===== src/rtl/polar_psum_engine.sv =====
// polar_psum_engine: on-the-fly polar partial-sum accumulator S = u * F^(kron n_act)
module polar_psum_engine #(
  parameter int N_LOG = 3,
  parameter int P_LOG = 0
) (
  input  logic                  clk,
  input  logic                  rst,
  input  logic                  start,
  input  logic [3:0]            len_cfg,
  input  logic                  in_valid,
  output logic                  in_ready,
  input  logic [(1<<P_LOG)-1:0] u,
  output logic [(1<<N_LOG)-1:0] S,
  output logic [N_LOG-1:0]      idx,
  output logic                  done
);
  localparam int N = 1 << N_LOG;
  localparam int P = 1 << P_LOG;
  localparam int LO = (P_LOG > 1) ? P_LOG : 1;
  typedef enum logic [1:0] {IDLE, ACTIVE, DONE} state_t;
  state_t state, state_nx;
  logic [3:0] n_act, n_clamp;
  logic [N_LOG:0] len, nxt_idx;
  logic [N-1:0] delta;
  logic acc, last;
  assign in_ready = state == ACTIVE;
  assign done = state == DONE;
  assign acc = in_valid && in_ready;
  assign len = (N_LOG+1)'(1) << n_act;
  assign nxt_idx = {1'b0, idx} + (N_LOG+1)'(P);
  assign last = nxt_idx == len;
  assign n_clamp = (len_cfg < 4'(LO)) ? 4'(LO) : (len_cfg > 4'(N_LOG)) ? 4'(N_LOG) : len_cfg;
  // G[i][j] = ((i & j) == j); rows i < L keep every j >= L at zero automatically
  always_comb begin
    delta = '0;
    for (int j = 0; j < N; j++)
      for (int k = 0; k < P; k++)
        delta[j] = delta[j] ^ (u[k] & (((idx + N_LOG'(k)) & N_LOG'(j)) == N_LOG'(j)));
  end
  // next state: start wins over everything except rst
  always_comb begin
    state_nx = IDLE;
    if (start) state_nx = ACTIVE;
    else if (state == ACTIVE) state_nx = (acc && last) ? DONE : ACTIVE;
  end
  // state, partial sums, index and latched length
  always_ff @(posedge clk) begin
    if (rst) begin
      state <= IDLE;
      S <= '0;
      idx <= '0;
      n_act <= 4'(N_LOG);
    end else begin
      state <= state_nx;
      if (start) begin
        S <= '0;
        idx <= '0;
        n_act <= n_clamp;
      end else if (acc) begin
        S <= S ^ delta;
        idx <= last ? '0 : nxt_idx[N_LOG-1:0];
      end
    end
  end
endmodule


===== config.mk =====
export PLATFORM = ihp-sg13g2
export DESIGN_NAME = polar_psum_engine
export DESIGN_NICKNAME = d
export VERILOG_FILES = /design/src/rtl/polar_psum_engine.sv
export SDC_FILE = /design/constraint.sdc
export NUM_CORES = 1
export LEC_CHECK = 0
export BUFFER_PORTS_ARGS = -buffer_cell sg13g2_buf_2
export CORE_AREA = 20 20 83 86
export DETAILED_ROUTE_END_ITERATION = 6
export DIE_AREA = 0 0 103 106
export GPL_ROUTABILITY_DRIVEN = 0
export PLACE_DENSITY = 0.57
export SLEW_MARGIN = 20
export SYNTH_ARGS = -nofsm -noshare
export SYNTH_HDL_FRONTEND = slang
export SYNTH_SLANG_ARGS = --single-unit

===== constraint.sdc =====
create_clock -name clk -period 2.9 [get_ports clk]
set_input_delay 0.435 -clock clk [delete_from_list [all_inputs] [get_ports clk]]
set_output_delay 0.435 -clock clk [all_outputs]
set_load 0.02 [all_outputs]

==> results of run 1 <==
[power by group through the flow]
| stage | combinational, mW | sequential (mW) | clock, mW |
|---|---|---|---|
| floorplan | 0.0146 | 0.283 | 0 |
| global placement | 0.0216 | 0.283 | 0 |
| detailed placement | 0.0219 | 0.283 | 0 |
| CTS | 0.0220 | 0.279 | 0.0857 |
| global route | 0.0249 | 0.279 | 0.0959 |
| finish | 0.0218 | 0.279 | 0.0824 |
[worst max-delay path, cell delays in order (launching register included)]
cell and delay, ns:
dfrbpq_1 0.23, buf_1 0.18, buf_2 0.14
[how the worst min path moves through the flow]
stage	start	slack (ns)	to	cells after the start
finish	S[0]$_SDFFE_PP0P_	0.33	S[0]$_SDFFE_PP0P_	2
global route	S[0]$_SDFFE_PP0P_	0.35	S[0]$_SDFFE_PP0P_	2
CTS	S[0]$_SDFFE_PP0P_	0.33	S[0]$_SDFFE_PP0P_	2
floorplan	n_act[1]$_SDFFE_PP1P_	0.35	n_act[1]$_SDFFE_PP1P_	2
detailed placement	S[4]$_SDFFE_PP0P_	0.31	S[4]$_SDFFE_PP0P_	2
global placement	S[0]$_SDFFE_PP0P_	0.31	S[0]$_SDFFE_PP0P_	2
[final cells by class]
| type | count | area, um^2 | share of cell area (%) |
|---|---|---|---|
| repair buffers | 23 | 205 | 11.6 |
| flip-flops and latches | 15 | 735 | 41.7 |
| clock inverters | 1 | 5.44 | 0.309 |
| tie cells | 15 | 109 | 6.18 |
| inverters | 2 | 10.9 | 0.618 |
| clock buffers | 5 | 45.4 | 2.57 |
| multi-input cells | 63 | 651 | 37.0 |
[per-stage QoR]
step	hold WS [ns]	power, mW	setup slack (ns)
3_5_place_dp	0.313	0.305	1.74
5_1_grt	0.354	0.399	1.63
3_3_place_gp	0.311	0.305	1.79
6_report	0.327	0.384	1.72
4_1_cts	0.329	0.387	1.69
2_1_floorplan	0.354	0.298	1.78
[metal layers]
metal | share of wire (%) | up-vias | wire [um]
Metal3 | 44 | 6 | 1090
Metal1 | - | 349 | -
Metal2 | 55 | 253 | 1370
Metal4 | 1.4 | 0 | 35
Metal5 | 0 | - | 0
[registers in the layout, indices dropped and copies added, names as in the netlist]
name / flops
n_act: 2
state: 2
idx: 3
S: 8
[logic make-up (layout without fill, tap and decap cells)]
kind of cell              after synthesis  in the layout  share of synthesized area, %
other                                   1             15                         0.498
AOI/OAI and AO/OA                       4              4                          2.74
and+or+nand+nor                        45             45                          28.0
DFF                                    15             15                          50.4
xor gates and xnor gates               14             14                          13.9
buffers and inverters                   4             31                          4.36
[Yosys cell counts]
library cell  count
a21o_1            1
and2_2            2
and3_1            4
and4_1            1
buf_1             1
buf_16            1
dfrbpq_1         15
inv_1             2
nand2_1           8
nand2b_1          2
nand3_1           2
nand3b_1          1
nand4_1           4
nor2_1           14
nor2b_1           5
o21ai_1           3
or2_1             1
or4_1             1
tiehi             1
xnor2_1           6
xor2_1            8
==> run summary, run 1 <==
critical path type: reg -> out
maximum clock frequency: 847 MHz
switching share of power: 15.8%
area share of the largest cell type after synthesis: 50.4%
Ports: 22
endpoints failing hold: 0
die area: 10,900 um^2
Post-CTS Setup Bufs: 0
DR iter-0 viols: 59
crit start category: flip-flop
global-route wire length before repair: 4230 um
Clock Tree Root: buf_2
average routed wire per standard cell: 20.1 um
final core utilization: 46.7%
initial core utilization: 38.6%
die width: 103 um
Pwr Density: 218 nW/um^2
Syn Area/Cell: 17.6 um^2
Setup crit end kind: output port
cell area after layout: 1760 um^2
most frequent cells in the layout: buf_2 (26), dfrbpq_1 (15), tiehi (15)
fillers: 240
ANT nets after route: 0
VDD IR max: 1.12 mV
drt pass-1 iters: 4
GR Util Metal2: 9.89%
unrepaired setup endpoints after global routing: false
post-detail-place hpwl: 2010 um
Port-buffer cells: 21
Slew HR: 90.7%
setup_tns: 0 ns
Yosys top cell by area: dfrbpq_1
commonest non-fill, non-tap cell in the layout: buf_2
clock network power share: 21.5%
Worst Hold Class: reg -> reg
GRT overflow: 0
Post-Place Cells: 118
max-fanout violation count: 0
tap cells: 0
area grow syn2layout: 20.9%
Synth cell types: 21
clock latency on the worst-skew pair: 0.19 ns
pin count of the biggest net entering global routing: 9
Worst-path clk slew: 0.05 ns
H-tree Lvls: 2
Die Y: 106 um
Post-Route WL: 2490 um
vias in the first global route: 696
Final min period: 1.18 ns
fin crit share: 40.7%
all-layer global routing usage: 3.79%
Slew Viols, Final: 0
clock buffer depth: 2
Max Cap Violations: 0
Cells after Synth: 83
initial antenna violation count: 0
TritonCTS clock tree: built
Clock Sinks: 15
# hold bufs at CTS: 0
Metal3 Use GR: 5.86%
Core Footprint: 3770 um^2
r2r endpoint: state[0]$_SDFF_PP0_
measured slew at the worst slew-check pin: 0.234 ns
cell area after synthesis: 1460 um^2
Row Count: 16
GRT Max-Usage Layer: Metal2
share of layout cells above drive strength 1: 22.6%
via count: 608
status: finished clean
vias per cell: 4.90
ANT cells: 0
P_leak: 131 nW
Worst Clk Skew: 0.00702 ns
Int Power: 0.323 mW
reg2reg start: idx[1]$_SDFFE_PP0P_
ranking of synthesized cells by area: dfrbpq_1 (50%), xor2_1 (8.0%), nor2_1 (7.0%), xnor2_1 (6.0%), nand2_1 (4.0%)
Final setup violation count: 0
CP arrival: 0.75 ns
Switch Pwr: 0.0607 mW
routing usage on Metal4: 0%
required time of the worst setup path: 2.47 ns
synth warn: 1
Comb power frac: 5.7%
Yosys reg bits: 15
Flop pwr share: 72.8%
drc violations: 0
sequential fraction of the synthesis area: 50.4%
Crit Path Max Fanout: 7
Reg2Reg Setup Slack: 1.73 ns
cts bufs inserted: 5
Area after DPL: 1710 um^2
PostCTS Resize Cnt: 0
reg2reg path depth: 5
final std cells w/o fill: 124
CP Capture Point: idx[0]
# nets final: 134
CP startpoint: idx[0]$_SDFFE_PP0P_
(Power assumes the default switching activity.)
==> inputs of run 2 (changes only) <==
--- a/config.mk
+++ b/config.mk
@@ -5,12 +5,13 @@
 export SDC_FILE = /design/constraint.sdc
 export NUM_CORES = 1
 export LEC_CHECK = 0
+export ABC_AREA = 1
 export BUFFER_PORTS_ARGS = -buffer_cell sg13g2_buf_2
 export CORE_AREA = 20 20 83 86
 export DETAILED_ROUTE_END_ITERATION = 6
 export DIE_AREA = 0 0 103 106
 export GPL_ROUTABILITY_DRIVEN = 0
-export PLACE_DENSITY = 0.57
+export PLACE_DENSITY = 0.6
 export SLEW_MARGIN = 20
 export SYNTH_ARGS = -nofsm -noshare
 export SYNTH_HDL_FRONTEND = slang
==> constraint.sdc (replaced) <==
create_clock -name clk -period 1.15 [get_ports clk]
set_input_delay 0.1725 -clock clk [delete_from_list [all_inputs] [get_ports clk]]
set_output_delay 0.1725 -clock clk [all_outputs]
set_load 0.02 [all_outputs]
==> run 2 against run 1 <==
Via count is 16% higher. Clock skew is 0.0015 ns higher. Sequential power grew to 2.5 times the previous value. Highest routed layer unchanged. Sequential share of layout area is 2.3 points lower.
==> run summary, run 2 <==
crit start category: flip-flop (unchanged)
compound-gate portion of the synthesized area: 6.08% (was 2.74%)
commonest non-fill, non-tap cell in the layout: buf_2 (unchanged)
Post-synth top flop: dfrbpq_1 (unchanged)
ANT cells: 0 (unchanged)
die width: 103 um (unchanged)
all-layer global routing usage: 3.84% (was 3.79%)
hold path cells: 4 (was 2)
critical path type: reg -> reg (was reg -> out)
Final Worst Setup Slack: 0.133 ns (was 1.72 ns)
Die Y: 106 um (unchanged)
max reg flops: 8 (unchanged)
Synth cell types: 24 (was 21)
top-count cell post-synth: dfrbpq_1 (unchanged)
Post-Place Cells: 137 (was 118)
Power Total: 0.990 mW (was 0.384 mW)
# nets final: 153 (was 134)
largest family of logic cells by synthesized area: simple AND/OR/NAND/NOR gates (unchanged)
fillers: 235 (was 240)
Max Cap Violations: 0 (unchanged)
Crit path top cell by count: nand2_2
Flop pwr share: 71.7% (was 72.8%)
clock buffer depth: 2 (unchanged)
VDD IR max: 2.04 mV (was 1.12 mV)
Syn Area/Cell: 15.2 um^2 (was 17.6 um^2)
largest registers: S (8), idx (3) (unchanged)
area share of the largest cell type after synthesis: 47.4% (was 50.4%)
Worst Hold Path EP: state[0]$_SDFF_PP0_ (was S[0]$_SDFFE_PP0P_)
maximum clock frequency: 983 MHz
Ports: 22 (unchanged)
Slew Viols, Final: 0 (unchanged)
Pwr Density: 531 nW/um^2 (was 218 nW/um^2)
final std cells w/o fill: 143 (was 124)
ANT nets after route: 0 (unchanged)
GRT overflow: 0 (unchanged)
global-route wire length before repair: 4530 um (was 4230 um)
reg2reg start: state[0]$_SDFF_PP0_ (was idx[1]$_SDFFE_PP0P_)
cell area after layout: 1870 um^2 (was 1760 um^2)
vias in the first global route: 751 (was 696)
clock latency on the worst-skew pair: 0.18 ns (was 0.19 ns)
Final setup violation count: 0 (unchanged)
via count: 706 (was 608)
Area after DPL: 1810 um^2 (was 1710 um^2)
simple logic cell fraction of the synthesized area: 34.3% (was 28.0%)
Switch Pwr: 0.168 mW (was 0.0607 mW)
vias per cell: 4.94 (was 4.90)
CP top delay family: simple AND/OR/NAND/NOR gates (was buffers and inverters)
final core utilization: 49.4% (was 46.7%)
Crit Path Max Fanout: 7 (unchanged)
DR iter-0 viols: 57 (was 59)
CP max stage delay: 0.21 ns (was 0.23 ns)
max-fanout violation count: 0 (unchanged)
synth warn: 1 (unchanged)
average routed wire per standard cell: 18.6 um (was 20.1 um)
measured slew at the worst slew-check pin: 0.185 ns (was 0.234 ns)
Port-buffer cells: 21 (unchanged)
Final min period: 1.02 ns
most flop-heavy register: S (unchanged)
Slew HR: 92.6% (was 90.7%)
initial antenna violation count: 0 (unchanged)
Row Count: 16 (unchanged)
tap cells: 0 (unchanged)
sequential fraction of the synthesis area: 47.4% (was 50.4%)
PostCTS Resize Cnt: 0 (unchanged)
hold slack: 0.196 ns (was 0.327 ns)
clock network power share: 21.1% (was 21.5%)
cell area after synthesis: 1550 um^2 (was 1460 um^2)
P_leak: 124 nW (was 131 nW)
CP startpoint: state[0]$_SDFF_PP0_ (was idx[0]$_SDFFE_PP0P_)
Yosys reg bits: 15 (unchanged)
setup_tns: 0 ns (unchanged)
Core Footprint: 3770 um^2 (unchanged)
Reg2Reg Setup Slack: 0.13 ns (was 1.73 ns)
pin count of the biggest net entering global routing: 9 (unchanged)
initial core utilization: 41.1% (was 38.6%)
area grow syn2layout: 20.2% (was 20.9%)
Clock Tree Root: buf_2 (unchanged)
drt pass-1 iters: 4 (unchanged)
post-synthesis mux area share: 0% (unchanged)
share of layout cells above drive strength 1: 27.3% (was 22.6%)
drc violations: 0 (unchanged)
required time of the worst setup path: 1.21 ns (was 2.47 ns)
endpoints failing hold: 0 (unchanged)
XOR/XNOR Fraction of Synth Area: 3.74% (was 13.9%)
Int Power: 0.821 mW (was 0.323 mW)
switching share of power: 17.0% (was 15.8%)
Post-CTS Setup Bufs: 0 (unchanged)
unrepaired setup endpoints after global routing: false (unchanged)
Slowest-stage cell, CP: dfrbpq_1 (unchanged)
Cells after Synth: 102 (was 83)
Worst-path clk slew: 0.05 ns (about the same)
Post-Route WL: 2660 um (was 2490 um)
Worst Clk Skew: 0.00856 ns (was 0.00702 ns)
worst path bufs/invs: 0 (was 2)
TritonCTS clock tree: built (unchanged)
die area: 10,900 um^2 (unchanged)
most frequent cells in the layout: buf_2 (28), dfrbpq_1 (15), tiehi (15) (was buf_2 (26), dfrbpq_1 (15), tiehi (15))
Critical Path, Cell by Cell: nand2_2 -> nor2b_2 -> nand2_2 -> nor2_2 -> a21oi_1 -> nor3_2 (was buf_1 -> buf_2)
post-detail-place hpwl: 2150 um (was 2010 um)
Clock Sinks: 15 (unchanged)
H-tree Lvls: 2 (unchanged)
r2r endpoint: S[6]$_SDFFE_PP0P_ (was state[0]$_SDFF_PP0_)
Comb power frac: 7.2% (was 5.7%)
Yosys top cell by area: dfrbpq_1 (unchanged)
cts bufs inserted: 5 (unchanged)
Worst Hold Class: in -> reg (was reg -> reg)
# hold bufs at CTS: 0 (unchanged)
CP arrival: 1.08 ns (was 0.75 ns)
most common library cells after synthesis: dfrbpq_1 (15), nand2_1 (13), inv_1 (11), nor2_1 (11), nor3_1 (10) (was dfrbpq_1 (15), nor2_1 (14), nand2_1 (8), xor2_1 (8), xnor2_1 (6))
fin crit share: 88.5%
Setup crit end kind: flip-flop (was output port)
pre-CTS setup slack: 0.145 ns (was 1.74 ns)
reg2reg path depth: 6 (was 5)
ranking of synthesized cells by area: dfrbpq_1 (47%), nand2_1 (6.1%), nor3_1 (5.8%), nor2_1 (5.1%), and3_1 (4.1%) (was dfrbpq_1 (50%), xor2_1 (8.0%), nor2_1 (7.0%), xnor2_1 (6.0%), nand2_1 (4.0%))
hold path start: rst (was S[0]$_SDFFE_PP0P_)
status: finished clean (unchanged)
==> run 2: worst max-delay path by stage <==
stage	end	slack (ns)	depth (start not counted)
2_1_floorplan	idx[0]$_SDFFE_PP0P_	0.17	6
3_3_place_gp	S[5]$_SDFFE_PP0P_	0.16	7
3_5_place_dp	S[6]$_SDFFE_PP0P_	0.15	6
4_1_cts	S[6]$_SDFFE_PP0P_	0.13	6
5_1_grt	state[0]$_SDFF_PP0_	0.0004	9
6_report	S[6]$_SDFFE_PP0P_	0.13	6
==> run 2: power groups by stage <==
stage / Clock (mW) / Sequential, mW / Combinational (mW)
2_1_floorplan: 0 / 0.720 / 0.0498
6_report: 0.209 / 0.710 / 0.0717
4_1_cts: 0.214 / 0.710 / 0.0717
3_5_place_dp: 0 / 0.720 / 0.0714
3_3_place_gp: 0 / 0.719 / 0.0710
5_1_grt: 0.237 / 0.709 / 0.0809
==> run 2: routing by layer <==
layer	up-vias	wire (um)	GRT usage, %	share of wire [%]
Metal1	407	-	-	-
Metal2	291	1500	9.89	57
Metal3	8	1110	5.96	42
Metal4	0	47	0.138	1.8
Metal5	-	0	0	0
==> run 2: area by class of cell <==
cell class	instances	area, um^2	share of cell area (%)
clock buffers	5	45.4	2.43
flip-flops and latches	15	735	39.4
multi-input cells	71	684	36.7
tie cells	15	109	5.84
repair buffers	24	216	11.6
clock inverters	1	5.44	0.292
inverters	12	70.8	3.79
==> run 2: logic make-up after synthesis <==
kind of cell              count (synthesis)
and+or+nand+nor                          57
other                                     1
AOI/OAI and AO/OA                        10
xor gates and xnor gates                  4
DFF                                      15
buffers and inverters                    15
==> run 2: worst register-to-register path, stage delays in order, from the launching register on <==
cell      delay, ns
dfrbpq_1       0.21
nand2_2        0.08
nor2b_2        0.15
nand2_2        0.13
nor2_2         0.14
a21oi_1        0.10
nor3_2         0.09
==> inputs of run 3 (changes only) <==
--- a/config.mk
+++ b/config.mk
@@ -11,7 +11,9 @@
 export DETAILED_ROUTE_END_ITERATION = 6
 export DIE_AREA = 0 0 103 106
 export GPL_ROUTABILITY_DRIVEN = 0
-export PLACE_DENSITY = 0.6
+export PLACE_DENSITY = 0.71
+export REMOVE_ABC_BUFFERS = 1
+export SETUP_SLACK_MARGIN = 0.4
 export SLEW_MARGIN = 20
 export SYNTH_ARGS = -nofsm -noshare
 export SYNTH_HDL_FRONTEND = slang
==> run 3 against run 2 <==
Wire length up 35%. Count of clock-buffer cells in the layout unchanged. Die area unchanged. Via count up 22%. Non-clock buffer count up 27. Sequential power about the same. Setup slack better by 0.0091 ns.
==> run summary, run 3 (synthesis results as in run 2) <==
ANT cells: 0 (unchanged)
final std cells w/o fill: 170 (was 143)
switching share of power: 18.3% (was 17.0%)
die area: 10,900 um^2 (unchanged)
Crit Path Max Fanout: 4 (was 7)
Post-Route WL: 3580 um (was 2660 um)
vias per cell: 5.06 (was 4.94)
crit start category: flip-flop (unchanged)
vias in the first global route: 799 (was 751)
TritonCTS clock tree: built (unchanged)
most flop-heavy register: S (unchanged)
average routed wire per standard cell: 21.1 um (was 18.6 um)
initial core utilization: 41.1% (unchanged)
Core Footprint: 3770 um^2 (unchanged)
post-detail-place hpwl: 2360 um (was 2150 um)
status: finished clean (unchanged)
pin count of the biggest net entering global routing: 9 (unchanged)
P_leak: 106 nW (was 124 nW)
die width: 103 um (unchanged)
setup_tns: 0 ns (unchanged)
share of layout cells above drive strength 1: 41.2% (was 27.3%)
Critical Path, Cell by Cell: buf_1 -> nand2_1 -> nand2_1 -> nand2_1 -> nand2_2 -> nand3_1 -> nor2b_2 -> nor3_2 (was nand2_2 -> nor2b_2 -> nand2_2 -> nor2_2 -> a21oi_1 -> nor3_2)
fillers: 213 (was 235)
global-route wire length before repair: 5250 um (was 4530 um)
Int Power: 0.854 mW (was 0.821 mW)
via count: 861 (was 706)
Seq. cell area: 744 um^2 (was 735 um^2)
Slew HR: 94.6% (was 92.6%)
drt pass-1 iters: 4 (unchanged)
Worst Hold Class: in -> reg (unchanged)
Switch Pwr: 0.191 mW (was 0.168 mW)
Die Y: 106 um (unchanged)
initial antenna violation count: 0 (unchanged)
Post-Place Cells: 138 (was 137)
Slowest-stage cell, CP: dfrbpq_2 (was dfrbpq_1)
Max Cap Violations: 0 (unchanged)
Row Count: 16 (unchanged)
commonest non-fill, non-tap cell in the layout: buf_2 (unchanged)
clock network power share: 20.4% (was 21.1%)
drc violations: 0 (unchanged)
Clock Sinks: 15 (unchanged)
Final min period: 1.01 ns (was 1.02 ns)
critical path type: reg -> reg (unchanged)
area grow syn2layout: 48.0% (was 20.2%)
Slew Viols, Final: 0 (unchanged)
all-layer global routing usage: 4.61% (was 3.84%)
GRT overflow: 0 (unchanged)
Worst Clk Skew: 0.00680 ns (was 0.00856 ns)
Final setup violation count: 0 (unchanged)
most frequent cells in the layout: buf_2 (29), buf_1 (19), tiehi (15) (was buf_2 (28), dfrbpq_1 (15), tiehi (15))
cell area after layout: 2300 um^2 (was 1870 um^2)
# nets final: 180 (was 153)
Flop pwr share: 68.1% (was 71.7%)
CP max stage delay: 0.22 ns (was 0.21 ns)
Port-buffer cells: 21 (unchanged)
endpoints failing hold: 0 (unchanged)
DR iter-0 viols: 80 (was 57)
Crit path top cell by count: nand2_1 (was nand2_2)
VDD IR max: 2.11 mV (was 2.04 mV)
DRT Metal2 WL: 2390 um (was 1500 um)
Ports: 22 (unchanged)
hold slack: 0.201 ns (was 0.196 ns)
clock latency on the worst-skew pair: 0.19 ns (was 0.18 ns)
Power Total: 1.04 mW (was 0.990 mW)
Setup crit end kind: flip-flop (unchanged)
wire length on Metal3: 1070 um (was 1110 um)
Pwr Density: 455 nW/um^2 (was 531 nW/um^2)
clock buffer depth: 2 (unchanged)
tap cells: 0 (unchanged)
fin crit share: 87.7% (was 88.5%)
max-fanout violation count: 0 (unchanged)
cts bufs inserted: 5 (unchanged)
CP arrival: 1.08 ns (about the same)
ANT nets after route: 0 (unchanged)
H-tree Lvls: 2 (unchanged)
max reg flops: 8 (unchanged)
Area after DPL: 1820 um^2 (was 1810 um^2)
unrepaired setup endpoints after global routing: true (was false)
Worst-path clk slew: 0.05 ns (about the same)
wire length on Metal4: 125 um (was 47 um)
Clock Tree Root: buf_2 (unchanged)
maximum clock frequency: 992 MHz (was 983 MHz)
Comb power frac: 11.5% (was 7.2%)
multi-input logic area: 758 um^2 (was 684 um^2)
measured slew at the worst slew-check pin: 0.136 ns (was 0.185 ns)
required time of the worst setup path: 1.22 ns (was 1.21 ns)
largest registers: S (8), idx (3) (unchanged)
==> run 3: cell count changes in the layout (fill, tap and decap cells not counted), sizes merged <==
cell  previous run  this run
buf             29        56
==> run 3: final cells by class <==
type                       count  share of cell area, %
sequential                    15                   32.4
inverter                      12                   3.87
timing repair buffer          51                   23.7
multi-input combinational     71                   33.0
clock inverter                 1                  0.237
tie                           15                   4.74
clock buffer                   5                   1.98
==> run 3: metal layers <==
| metal | vias up | part of all wire (%) | GRT usage [%] |
|---|---|---|---|
| Metal2 | 373 | 67 | 15.2 |
| Metal3 | 25 | 30 | 4.87 |
| Metal4 | 0 | 3.5 | 0 |
| Metal1 | 463 | - | - |
| Metal5 | - | 0 | 0 |
==> run 3: critical path: cells and delay by family, from the launching register on <==
kind	cells	cell delay, ns
buffers and inverters	1	0.09
DFF	1	0.22
and+or+nand+nor	7	0.57
==> run 3: power by group through the flow <==
stage          Sequential [mW]  Combinational (mW)  Clock, mW
6_report                 0.711               0.120      0.213
5_1_grt                  0.710               0.130      0.247
4_1_cts                  0.710              0.0969      0.219
3_5_place_dp             0.719              0.0736          0
3_3_place_gp             0.718              0.0704          0
2_1_floorplan            0.722              0.0421          0
==> run 3: stage by stage <==
| step | util, % | worst slack [ns] |
|---|---|---|
| finish | 60.8 | 0.142 |
| global route | 60.8 | 0.0700 |
| CTS | 54.9 | 0.221 |
| detailed placement | 48.2 | 0.137 |
| global placement | 48.2 | 0.212 |
| floorplan | - | 0.167 |
==> run 3: worst paths after layout <==
path                        from                   to  slack (ns)  cells after the start
max          idx[1]$_SDFFE_PP0P_  idx[0]$_SDFFE_PP0P_        0.14                      8
min                          rst  state[0]$_SDFF_PP0_        0.20                      4
max reg2reg  idx[1]$_SDFFE_PP0P_  idx[0]$_SDFFE_PP0P_        0.14                      8
min reg2reg    S[7]$_SDFFE_PP0P_    S[7]$_SDFFE_PP0P_        0.30                      2
==> run 3: what timing repair did <==
item | 4_1_cts | 5_1_grt
hold buffers | 0 | 0
resized for setup | 19 | 22
setup buffers | 13 | 13
pin swaps | 11 | 12
endpoints found under the setup margin | 17 | 17
